[config.mk]
export PLATFORM = ihp-sg13g2
export DESIGN_NAME = mem_access
export DESIGN_NICKNAME = d
export VERILOG_FILES = /design/src/rtl/mem_access.sv
export SDC_FILE = /design/constraint.sdc
export NUM_CORES = 1
export LEC_CHECK = 0
export BUFFER_PORTS_ARGS = -buffer_cell sg13g2_buf_2
export CORE_MARGIN = 17
export CORE_UTILIZATION = 54
export DETAILED_ROUTE_END_ITERATION = 7
export GPL_TIMING_DRIVEN = 0
export PLACE_DENSITY = 0.84
export SLEW_MARGIN = 20
export SYNTH_ARGS = -nofsm -noshare
export SYNTH_HDL_FRONTEND = slang
export SYNTH_SLANG_ARGS = --single-unit
[constraint.sdc]
create_clock -name clk -period 6.34 [get_ports clk]
set_clock_uncertainty 0.2 [all_clocks]
set_input_delay 0.951 -clock clk [delete_from_list [all_inputs] [get_ports clk]]
set_output_delay 0.951 -clock clk [all_outputs]
set_load 0.01 [all_outputs]
[src/rtl/mem_access.sv]
// mem_access: MEM-stage load/store unit bridging the EX/MEM register to a
// 64-bit data bus. IDLE/BUSY/DONE handshake, byte-lane steering, load
// sign/zero extension and misalignment detection.
// Optional bus timeout: define MEM_ACCESS_TIMEOUT_EN to abort BUSY after
// 255 cycles without ack_i and flag bus_err_o for the DONE cycle.
module mem_access (
   input  logic        clk,
   input  logic        rst,
   input  logic [2:0]  funct3_i,
   input  logic [4:0]  rd_idx_i,
   input  logic        wb_i,
   input  logic [63:0] result_i,
   input  logic        rmem_i,
   input  logic        wmem_i,
   input  logic [63:0] wmem_data_i,
   output logic        req_o,
   output logic        we_o,
   output logic [63:0] addr_o,
   output logic [63:0] wdata_o,
   output logic [7:0]  wstrb_o,
   input  logic [63:0] rdata_i,
   input  logic        ack_i,
   output logic        hold_o,
   output logic [4:0]  rd_idx_o,
   output logic        wb_o,
   output logic [63:0] wb_data_o,
   output logic        misalign_o,
   output logic        bus_err_o
);

   typedef enum logic [1:0] {IDLE, BUSY, DONE} state_t;

   state_t      state;
   logic [63:0] addr_q;
   logic [63:0] sdata_q;
   logic [63:0] data_q;
   logic [1:0]  size_q;
   logic        uns_q;
   logic        store_q;
   logic        wb_q;
   logic [4:0]  rd_q;
`ifdef MEM_ACCESS_TIMEOUT_EN
   logic [7:0]  cnt_q;
   logic        err_q;
`endif

   logic        access;
   logic        misal;
   logic [5:0]  lane_shift;
   logic [63:0] rdata_shifted;

   // True when the offset is not a multiple of the access size
   function automatic logic is_misaligned(input logic [1:0] sz, input logic [2:0] off);
      case (sz)
         2'b00:   is_misaligned = 1'b0;
         2'b01:   is_misaligned = off[0];
         2'b10:   is_misaligned = |off[1:0];
         default: is_misaligned = |off;
      endcase
   endfunction

   // Byte-enable pattern for an access of the given size at offset 0
   function automatic logic [7:0] size_mask(input logic [1:0] sz);
      case (sz)
         2'b00:   size_mask = 8'h01;
         2'b01:   size_mask = 8'h03;
         2'b10:   size_mask = 8'h0F;
         default: size_mask = 8'hFF;
      endcase
   endfunction

   // Sign- or zero-extend the low bytes of an LSB-justified load value
   function automatic logic [63:0] extend(input logic [63:0] raw, input logic [1:0] sz,
                                          input logic uns);
      case (sz)
         2'b00:   extend = uns ? 64'(raw[7:0])  : {{56{raw[7]}},  raw[7:0]};
         2'b01:   extend = uns ? 64'(raw[15:0]) : {{48{raw[15]}}, raw[15:0]};
         2'b10:   extend = uns ? 64'(raw[31:0]) : {{32{raw[31]}}, raw[31:0]};
         default: extend = raw;
      endcase
   endfunction

   assign access        = rmem_i | wmem_i;
   assign misal         = is_misaligned(funct3_i[1:0], result_i[2:0]);
   assign lane_shift    = {addr_q[2:0], 3'b000};
   assign rdata_shifted = rdata_i >> lane_shift;

   // FSM and latched access context
   always_ff @(posedge clk or posedge rst) begin
      if (rst) begin
         state   <= IDLE;
         addr_q  <= '0;
         sdata_q <= '0;
         data_q  <= '0;
         size_q  <= '0;
         uns_q   <= 1'b0;
         store_q <= 1'b0;
         wb_q    <= 1'b0;
         rd_q    <= '0;
`ifdef MEM_ACCESS_TIMEOUT_EN
         cnt_q   <= '0;
         err_q   <= 1'b0;
`endif
      end else begin
         case (state)
            IDLE: begin
               if (access && !misal) begin
                  addr_q  <= result_i;
                  sdata_q <= wmem_data_i;
                  size_q  <= funct3_i[1:0];
                  uns_q   <= funct3_i[2];
                  store_q <= ~rmem_i;          // load wins when both are set
                  wb_q    <= wb_i;
                  rd_q    <= rd_idx_i;
                  state   <= BUSY;
`ifdef MEM_ACCESS_TIMEOUT_EN
                  cnt_q   <= '0;
                  err_q   <= 1'b0;
`endif
               end
            end
            BUSY: begin
               if (ack_i) begin
                  data_q <= extend(rdata_shifted, size_q, uns_q);
                  state  <= DONE;
               end
`ifdef MEM_ACCESS_TIMEOUT_EN
               else if (cnt_q == 8'd254) begin
                  cnt_q  <= 8'd255;
                  err_q  <= 1'b1;
                  data_q <= '0;
                  state  <= DONE;
               end else begin
                  cnt_q <= cnt_q + 8'd1;
               end
`endif
            end
            default: state <= IDLE;
         endcase
      end
   end

   // Bus, stall and writeback outputs decoded from state and inputs
   always_comb begin
      req_o      = 1'b0;
      we_o       = 1'b0;
      addr_o     = {addr_q[63:3], 3'b000};
      wdata_o    = sdata_q << lane_shift;
      wstrb_o    = 8'h00;
      hold_o     = 1'b0;
      rd_idx_o   = rd_idx_i;
      wb_o       = wb_i;
      wb_data_o  = result_i;
      misalign_o = 1'b0;
      bus_err_o  = 1'b0;
      case (state)
         IDLE: begin
            if (access) begin
               wb_o = 1'b0;
               if (misal) misalign_o = 1'b1;
               else       hold_o     = 1'b1;
            end
         end
         BUSY: begin
            req_o     = 1'b1;
            hold_o    = 1'b1;
            we_o      = store_q;
            wstrb_o   = size_mask(size_q) << addr_q[2:0];
            rd_idx_o  = rd_q;
            wb_o      = 1'b0;
            wb_data_o = addr_q;
         end
         default: begin
            rd_idx_o = rd_q;
`ifdef MEM_ACCESS_TIMEOUT_EN
            if (err_q) begin
               bus_err_o = 1'b1;
               wb_o      = 1'b0;
               wb_data_o = '0;
            end else
`endif
            if (store_q) begin
               wb_o      = 1'b0;
               wb_data_o = addr_q;
            end else begin
               wb_o      = wb_q;
               wb_data_o = data_q;
            end
         end
      endcase
   end

endmodule

==> impl_metrics.csv, run 1 <==
group,metric,value,unit
status,status,"finished, final reports clean",
power_and_ir_drop,seqPwrFrac,0.401,
final_layout,area_growth,26.57,%
timing,worst_pin_slew,0.4411,ns
synthesis,yosysTopAreaCellShare,0.4271,
power_and_ir_drop,pwr-share-clk,0.159,
power_and_ir_drop,power_switching,2.321,mW
synthesis,syn_inst,1419,
timing,fin_crit_sh,0.6433,
synthesis,synth.avg_cell_area,16.49,um2
placed_design,dp.cells,1980,
power_and_ir_drop,leakage,1035,nW
power_and_ir_drop,ir_worst_vdd,6.215,mV
clock_network,cts.path.max_buffers,3,
global_route,grt_pass1_vias,13600,
clock_network,cts.htree.levels,2,
route,drt-initial-drc-count,1280,
synthesis,yosysWarningCount,1,
timing,setup_violations,0,
setup_path,crit_fanout,8,
setup_path,r2r_end,"data_q[20]$_DFFE_PP0P_",
timing,tns,0,ns
route,wl_per_cell,38.78,um
timing,drv_slew,0,
die,n_tap_cell,0,
placed_design,gp_congestion,0.5988,
clock_network,postCtsSetupBuffers,0,
die,dieArea,58650,um2
clock_network,clk_root_buffer_cell,"buf_8",
die,pin_count,417,
route,drc,0,
synthesis,synth.distinct_cells,30,
power_and_ir_drop,p_sw_frac,0.3377,
final_layout,drive_gt1_frac,0.2542,
route,ant_nets,0,
global_route,gr-total-overflow,0,
die,num_rows,54,
synthesis,netlist_top_cells_area,"dfrbpq_1 43%, mux2_1 17%, a22oi_1 6.9%, mux4_1 5.2%, o21ai_1 4.9%",
global_route,antenna_found_initial,0,
synthesis,yosysSeqAreaShare,0.4271,
power_and_ir_drop,power,6.872,mW
final_layout,n_antenna_cell,0,
timing,drv_fanout,0,
timing,relSlewSlack,0.8241,
setup_path,setup.worst_path.start_class,"flop",
final_layout,finish.net_count,2219,
setup_path,worstPathRequired,5.19,ns
global_route,grt_max_degree,9,
route,detail_route.first_pass.iterations,7,
setup_path,crit_type,"reg -> out",
clock_network,cts_buffers,31,
global_route,grt_pass1_wl,110800,um
timing,finalHoldViolations,0,
placed_design,port_buffers,412,
power_and_ir_drop,powerDensity,232.0,nW/um2
placed_design,hpwl,64350,um
clock_network,clk_pin_slew_worst_paths,0.03,ns
final_layout,design_area,29620,um2
power_and_ir_drop,combPwrFrac,0.439,
setup_path,r2r_cells,10,
timing,rsz0062_at_grt,"no",
route,viasPerCell,6.976,
clock_network,cts_tree,"done",
global_route,grtUsageTotal,0.1692,
clock_network,clkLatencyLatePin,0.31,ns
power_and_ir_drop,p_int,4.551,mW
min_path,hold_path_end,"data_q[4]$_DFFE_PP0P_",
final_layout,final_common_cell,"buf_2",
setup_path,worstPathArrival,2.93,ns
timing,fin_crit,4.078,ns
synthesis,synth_top_area_cell,"dfrbpq_1",
route,drt_wl_total,78110,um
clock_network,cts_sinks,204,
run,max_cap_viol_count,0,
synthesis,synth_seq_cells,204,
final_layout,mostFrequentLayoutCells,"457 x buf_2, 281 x buf_1, 214 x mux2_1",
clock_network,cts_hold_buf,0,
min_path,hp-start,"data_q[4]$_DFFE_PP0P_",
setup_path,r2r_start,"addr_q[0]$_DFFE_PP0P_",
die,die_h,242.2,um
placed_design,place_area,28220,um2
min_path,hp-class,"reg -> reg",
clock_network,cts_resized,0,
final_layout,instances_no_fill,2014,
setup_path,rrSetupSlack,3.72,ns
synthesis,syn_area,23400,um2
min_path,hold-path-cell-count,2,
route,metal2_length,34440,um
die,die_x,242.2,um
route,dr_wl_metal4,8894,um
route,vias,14050,
die,start_util,0.5517,
setup_path,startpoint,"addr_q[1]$_DFFE_PP0P_",
timing,fmax,245.2,MHz
route,wl_metal3,34300,um
setup_path,end_kind,"primary output",
die,core-area,42420,um2
[kinds of logic (layout without fill, tap and decap cells)]
| logic type | after synthesis | in the layout | synth area share |
|---|---|---|---|
| AO/OA/AOI/OAI | 352 | 352 | 0.1511 |
| buffers and inverters | 319 | 911 | 0.1006 |
| flip-flops | 204 | 204 | 0.4271 |
| multiplexers | 247 | 247 | 0.2189 |
| other | 1 | 4 | 0.0003102 |
| AND/OR/NAND/NOR | 296 | 296 | 0.1020 |
[stage by stage]
| stage | utilization | hold slack, ns | worst slack [ns] |
|---|---|---|---|
| after global routing | 0.6982 | 0.1007 | 2.190 |
| after global placement | 0.6403 | 0.07829 | 0.05387 |
| after floorplan | - | 0.06252 | 1.524 |
| after CTS | 0.6982 | 0.08771 | 2.374 |
| after detailed placement | 0.6653 | 0.08000 | 2.699 |
| final | 0.6982 | 0.08560 | 2.262 |
[per-layer routing]
layer   share of wire  GRT usage
Metal3           0.44     0.2621
Metal4           0.11    0.02999
Metal2           0.44     0.3997
Metal5         0.0059   0.001900
[synthesized netlist by cell type, drive strengths merged]
| cell | n |
|---|---|
| mux4 | 32 |
| nor2 | 54 |
| a21oi | 61 |
| a221oi | 10 |
| and2 | 50 |
| a22oi | 149 |
| buf | 193 |
| nand3 | 29 |
| o21ai | 127 |
| dfrbpq | 204 |
| or2 | 19 |
| nor2b | 7 |
| nor3 | 11 |
| mux2 | 215 |
| nand4 | 2 |
| nand2 | 121 |
| a21o | 5 |
| tielo | 1 |
| nand2b | 3 |
| inv | 126 |
[worst max-delay path by stage]
stage	to	slack [ns]
after detailed placement	wdata_o[45]	2.70
after global placement	addr_q[26]$_DFFE_PP0P_	0.05
final	wdata_o[45]	2.26
after global routing	wdata_o[45]	2.19
after floorplan	addr_q[0]$_DFFE_PP0P_	1.52
after CTS	wdata_o[45]	2.37
[power by group through the flow]
stage               sequential, mW  clock, mW  combinational (mW)
global placement              2.77          0                2.72
CTS                           2.75       1.09                2.94
floorplan                     2.66          0                1.80
global route                  2.80       1.13                3.19
finish                        2.76       1.09                3.02
detailed placement            2.76          0                2.92
[state kept, by name, summed over array words and instances, names as in the netlist]
name and cells:
addr_q 64, data_q 64, sdata_q 64, rd_q 5
size_q 2, state 2, store_q 1, uns_q 1
wb_q 1
[layout make-up]
type                       instances  area (um2)
fill                            1943       12800
multi-input combinational        895       11050
sequential                       204        9994
timing repair buffer             558        4797
buffer                           193        1662
clock buffer                      33        1388
inverter                         126       691.3
tie                                4       29.03
clock inverter                     1       10.89
[worst max-delay path, stage by stage (launching register included)]
cell and delay [ns]:
dfrbpq_1 0.21, buf_16 0.09, buf_1 0.21, buf_8 0.14, buf_1 0.21, buf_8 0.15, buf_1 0.31, buf_4 0.21
buf_4 0.11, buf_1 0.25, nand2_1 0.35, o21ai_1 0.25, buf_2 0.15
Note: power is estimated with default switching activity, not from simulation.
==> run 2: changes to the inputs <==
--- a/config.mk
+++ b/config.mk
@@ -7,10 +7,10 @@
 export LEC_CHECK = 0
 export BUFFER_PORTS_ARGS = -buffer_cell sg13g2_buf_2
 export CORE_MARGIN = 17
-export CORE_UTILIZATION = 54
+export CORE_UTILIZATION = 49
 export DETAILED_ROUTE_END_ITERATION = 7
 export GPL_TIMING_DRIVEN = 0
-export PLACE_DENSITY = 0.84
+export PLACE_DENSITY = 0.8
 export SLEW_MARGIN = 20
 export SYNTH_ARGS = -nofsm -noshare
 export SYNTH_HDL_FRONTEND = slang
==> constraint.sdc (replaced) <==
create_clock -name clk -period 3.3 [get_ports clk]
set_clock_uncertainty 0.2 [all_clocks]
set_input_delay 0.495 -clock clk [delete_from_list [all_inputs] [get_ports clk]]
set_output_delay 0.495 -clock clk [all_outputs]
set_load 0.01 [all_outputs]
==> impl_metrics.csv, run 2 (synthesis gave the netlist of run 1 again) <==
group,metric,value,unit
die,start_util,0.4985,
setup_path,crit_slowest_cell,"buf_1",
route,drc,0,
timing,setup_violations,0,
power_and_ir_drop,powerDensity,446.4,nW/um2
min_path,hold_path_end,"data_q[5]$_DFFE_PP0P_",
clock_network,cts_tree,"done",
power_and_ir_drop,leakage,1311,nW
die,core-area,46950,um2
placed_design,hpwl,65750,um
setup_path,crit_type,"reg -> out",
placed_design,gp_congestion,0.6070,
setup_path,critPathMostFrequentCell,"buf_1",
timing,drv_slew,0,
route,drt_wl_total,80140,um
final_layout,top_regs,"addr_q: 64 flops, data_q: 64 flops, sdata_q: 64 flops",
die,n_tap_cell,0,
clock_network,clk_pin_slew_worst_paths,0.03,ns
route,viasPerCell,6.875,
timing,fmax,316.8,MHz
die,die_h,252.5,um
setup_path,worstPathCellList,"buf_2 > inv_2 > buf_1 > buf_2 > buf_1 > buf_2 > buf_1 > buf_1 > buf_1 > mux4_1 > buf_2",
timing,rsz0062_at_grt,"no",
setup_path,crit_family,"buffers and inverters",
timing,fin_crit_sh,0.9564,
final_layout,area_growth,26.64,%
setup_path,r2r_end,"data_q[20]$_DFFE_PP0P_",
clock_network,cts_hold_buf,0,
global_route,grtUsageTotal,0.1581,
clock_network,cts_sinks,204,
final_layout,fill_cells,2332,
die,die_x,252.5,um
status,status,"finished, final reports clean",
clock_network,clkLatencyLatePin,0.31,ns
placed_design,dp.cells,1978,
clock_network,cts.path.max_buffers,3,
setup_path,worstPathArrival,2.46,ns
final_layout,final_common_cell,"buf_2",
clock_network,cts.htree.levels,2,
setup_path,crit_fanout,8,
die,pin_count,417,
route,detail_route.first_pass.iterations,5,
timing,drv_fanout,0,
clock_network,clk_root_buffer_cell,"buf_8",
clock_network,cts_buffers,31,
final_layout,finish.net_count,2217,
route,wl_per_cell,39.83,um
final_layout,n_antenna_cell,0,
global_route,grt_max_degree,9,
setup_path,r2r_start,"addr_q[0]$_DFFE_PP0P_",
min_path,hp-start,"data_q[5]$_DFFE_PP0P_",
final_layout,instances_no_fill,2012,
route,ant_nets,0,
timing,fin_crit,3.156,ns
route,vias,13830,
min_path,hp-class,"reg -> reg",
global_route,grt_pass1_wl,113200,um
placed_design,port_buffers,412,
global_route,antenna_found_initial,0,
global_route,grt_pass1_vias,13500,
setup_path,end_kind,"primary output",
route,drt-initial-drc-count,1138,
die,num_rows,57,
setup_path,r2r_cells,10,
timing,worst_pin_slew,0.3399,ns
global_route,gr-total-overflow,0,
setup_path,setup.worst_path.start_class,"flop",
final_layout,mostFrequentLayoutCells,"471 x buf_2, 265 x buf_1, 214 x mux2_1",
timing,relSlewSlack,0.8645,
setup_path,worst_path_largest_cell_delay,0.27,ns
setup_path,rrSetupSlack,0.95,ns
die,dieArea,63780,um2
setup_path,crit_buf_inv,10,
power_and_ir_drop,ir_worst_vdd,9.199,mV
power_and_ir_drop,power,13.23,mW
setup_path,worstPathRequired,2.60,ns
timing,finalHoldViolations,0,
final_layout,drive_gt1_frac,0.2624,
min_path,hold-path-cell-count,2,
run,max_cap_viol_count,0,
run 2: worst max path at each step:
stage	from	depth (start not counted)	endpoint
final	addr_q[2]$_DFFE_PP0P_	11	wdata_o[63]
after detailed placement	addr_q[1]$_DFFE_PP0P_	12	wdata_o[47]
after global placement	rst	2	addr_q[28]$_DFFE_PP0P_
after global routing	addr_q[2]$_DFFE_PP0P_	12	wdata_o[55]
after CTS	addr_q[1]$_DFFE_PP0P_	13	wstrb_o[6]
after floorplan	rst	1	addr_q[0]$_DFFE_PP0P_
run 2: worst reg2reg max path: stages, from the launching register on:
cell and delay, ns:
dfrbpq_1 0.17, buf_2 0.11, buf_8 0.10, buf_2 0.18
buf_2 0.18, buf_1 0.30, buf_4 0.21, buf_2 0.22
o21ai_1 0.11, a221oi_1 0.30, a22oi_1 0.12
run 2: through the flow:
step | TNS [ns] | worst slack (ns) | cell area, um2 | utilization | hold WS (ns)
after detailed placement | 0 | 0.05472 | 28210 | 0.6008 | 0.07788
after global placement | -30.54 | -0.2516 | 27170 | 0.5786 | 0.07298
after global routing | 0 | 0.04761 | 29640 | 0.6312 | 0.09428
final | 0 | 0.1438 | 29640 | 0.6312 | 0.08491
after floorplan | 0 | 0.6423 | 23430 | - | 0.06252
after CTS | 0 | 0.04314 | 29630 | 0.6310 | 0.08503
run 2: repair_timing:
item / 4_1_cts / 5_1_grt
cloned: 0 / 0
setup buffers: 0 / 0
gates resized for setup: 8 / 7
pin swaps: 1 / 0
setup endpoints to repair: 38 / 30
run 2: report_power, final:
| group | total, mW | switching, mW | internal (mW) |
|---|---|---|---|
| clock network | 2.10 | 0.756 | 1.34 |
| registers | 5.30 | 0.553 | 4.75 |
| logic | 5.83 | 3.17 | 2.66 |
run 2: layer usage:
layer,GRT usage,wire length (um)
Metal4,0.03140,8904
Metal5,0,252
Metal2,0.3742,35750
Metal3,0.2443,35230
run 2: final cells by class:
cell class	instances	area, um2	area share
inverters	126	693.1	0.02339
multi-input cells	895	11050	0.3729
plain buffers	193	1662	0.05608
clock inverters	1	10.89	0.0003673
clock buffers	33	1388	0.04683
flip-flops and latches	204	9994	0.3372
tie cells	4	29.03	0.0009795
repair buffers	556	4808	0.1622
==> run 3: changes to the inputs <==
--- a/config.mk
+++ b/config.mk
@@ -6,11 +6,14 @@
 export NUM_CORES = 1
 export LEC_CHECK = 0
 export BUFFER_PORTS_ARGS = -buffer_cell sg13g2_buf_2
+export CELL_PAD_IN_SITES_DETAIL_PLACEMENT = 1
+export CELL_PAD_IN_SITES_GLOBAL_PLACEMENT = 2
 export CORE_MARGIN = 17
-export CORE_UTILIZATION = 49
+export CORE_UTILIZATION = 31
 export DETAILED_ROUTE_END_ITERATION = 7
+export GPL_ROUTABILITY_DRIVEN = 0
 export GPL_TIMING_DRIVEN = 0
-export PLACE_DENSITY = 0.8
+export PLACE_DENSITY_LB_ADDON = 0.1
 export SLEW_MARGIN = 20
 export SYNTH_ARGS = -nofsm -noshare
 export SYNTH_HDL_FRONTEND = slang
==> impl_metrics.csv, run 3 (synthesis gave the netlist of run 1 again) <==
group,metric,value,unit
placed_design,port_buffers,412,
global_route,grt_pass1_vias,13750,
route,viasPerCell,6.479,
final_layout,drive_gt1_frac,0.2664,
final_layout,regArea,9994,um2
clock_network,cts_buffers,31,
min_path,hp-start,"data_q[4]$_DFFE_PP0P_",
route,dr_wl_metal4,3406,um
final_layout,fill_cells,5301,
route,detail_route.first_pass.iterations,5,
clock_network,cts.path.max_buffers,3,
setup_path,crit_type,"reg -> out",
die,die_x,308.8,um
timing,fin_crit_sh,0.9529,
clock_network,clk_root_buffer_cell,"buf_8",
route,drc,0,
final_layout,area_growth,26.72,%
route,drt_wl_total,90910,um
timing,fin_crit,3.144,ns
die,core-area,74590,um2
final_layout,multi_input_area,11060,um2
power_and_ir_drop,power,13.32,mW
route,ant_nets,0,
final_layout,finish.net_count,2217,
setup_path,r2r_end,"sdata_q[58]$_DFFE_PP0P_",
placed_design,pre_cts_ws,-0.03968,ns
timing,worst_pin_slew,0.3936,ns
clock_network,cts.htree.levels,2,
clock_network,cts_tree,"done",
final_layout,final_common_cell,"buf_2",
timing,fin_ws,0.1556,ns
timing,drv_fanout,0,
timing,finalHoldViolations,0,
status,status,"finished, final reports clean",
power_and_ir_drop,ir_worst_vdd,6.899,mV
die,n_tap_cell,0,
final_layout,n_antenna_cell,0,
die,dieArea,95340,um2
clock_network,clkLatencyLatePin,0.33,ns
die,pin_count,417,
final_layout,mostFrequentLayoutCells,"478 x buf_2, 258 x buf_1, 214 x mux2_1",
route,vias,13040,
setup_path,worstPathRequired,2.60,ns
power_and_ir_drop,leakage,2827,nW
timing,rsz0062_at_grt,"no",
run,max_cap_viol_count,0,
global_route,grtUsageTotal,0.1204,
min_path,hold_path_end,"data_q[4]$_DFFE_PP0P_",
route,wl_per_cell,45.19,um
min_path,hp-class,"reg -> reg",
power_and_ir_drop,powerDensity,449.1,nW/um2
die,num_rows,72,
die,die_h,308.8,um
global_route,grt_max_degree,9,
route,metal2_length,47790,um
timing,setup_violations,0,
global_route,grt_pass1_wl,123800,um
timing,relSlewSlack,0.8430,
timing,fmax,318.0,MHz
setup_path,crit_fanout,8,
global_route,gr-total-overflow,0,
timing,tns,0,ns
global_route,antenna_found_initial,0,
setup_path,r2r_cells,10,
setup_path,rrSetupSlack,0.90,ns
setup_path,r2r_start,"state[1]$_DFFE_PP0P_",
die,start_util,0.3138,
clock_network,cts_sinks,204,
route,drt-initial-drc-count,887,
setup_path,end_kind,"primary output",
clock_network,postCtsSetupBuffers,0,
clock_network,clk_pin_slew_worst_paths,0.03,ns
placed_design,hpwl,76460,um
setup_path,setup.worst_path.start_class,"flop",
final_layout,top_regs,"addr_q: 64 flops, data_q: 64 flops, sdata_q: 64 flops",
route,wl_metal3,39690,um
setup_path,worstPathArrival,2.45,ns
min_path,hold-path-cell-count,2,
timing,drv_slew,0,
-- run 3: changes by cell type in the layout (fill, tap and decap cells not counted) --
cell	previous run	this run
nor3_2	1	2
nor3_1	10	9
buf_1	265	258
buf_2	471	478
-- run 3: what timing repair did --
action / in CTS / in global routing
gates resized for setup: 16 / 7
hold buffers: 0 / 0
gates cloned: 0 / 0
pin swaps: 1 / 0
endpoints found under the setup margin: 66 / 30
-- run 3: how the worst max path moves through the flow --
stage	slack (ns)	cells past startpoint	startpoint	to
6_report	0.16	13	addr_q[2]$_DFFE_PP0P_	wdata_o[30]
5_1_grt	0.01	13	addr_q[2]$_DFFE_PP0P_	wdata_o[23]
4_1_cts	0.007	13	addr_q[1]$_DFFE_PP0P_	wstrb_o[2]
3_5_place_dp	-0.04	13	addr_q[1]$_DFFE_PP0P_	wstrb_o[2]
3_3_place_gp	-0.44	2	rst	data_q[28]$_DFFE_PP0P_
2_1_floorplan	0.64	1	rst	addr_q[0]$_DFFE_PP0P_
-- run 3: area by class of cell --
cell class,instances,area share
Buffer,193,0.05604
Sequential cell,204,0.3370
Timing Repair Buffer,556,0.1625
Multi-Input combinational cell,895,0.3729
Clock buffer,33,0.04680
Inverter,126,0.02337
Tie cell,4,0.0009788
Clock inverter,1,0.0003671
-- run 3: critical path, stage by stage, from the launching register on --
cell      delay (ns)
dfrbpq_1        0.17
buf_2           0.09
buf_4           0.11
buf_2           0.18
buf_2           0.14
buf_1           0.23
buf_2           0.19
buf_2           0.22
buf_2           0.16
buf_2           0.17
buf_2           0.12
buf_1           0.16
nor2_1          0.08
buf_2           0.10
-- run 3: power by group --
| part | switching (mW) | total [mW] | internal (mW) |
|---|---|---|---|
| sequential | 0.580 | 5.33 | 4.75 |
| clock | 0.788 | 2.13 | 1.34 |
| combinational | 3.19 | 5.86 | 2.67 |
| total | 4.56 | 13.3 | 8.76 |
-- run 3: through the flow --
stage / instances / util / hold slack, ns / cell area [um2]
after detailed placement: 1978 / 0.3782 / 0.08649 / 28210
after floorplan: 1422 / - / 0.06252 / 23430
final: 2012 / 0.3976 / 0.09060 / 29660
after global routing: 2012 / 0.3976 / 0.07751 / 29660
after CTS: 2012 / 0.3974 / 0.07532 / 29650
after global placement: 1834 / 0.3642 / 0.07714 / 27170
-- run 3: per-layer routing --
metal,vias up,part of all wire,GRT usage
Metal5,-,0.00031,0
Metal2,6444,0.53,0.2995
Metal3,301,0.44,0.1893
Metal1,6287,-,-
Metal4,4,0.037,0.003915
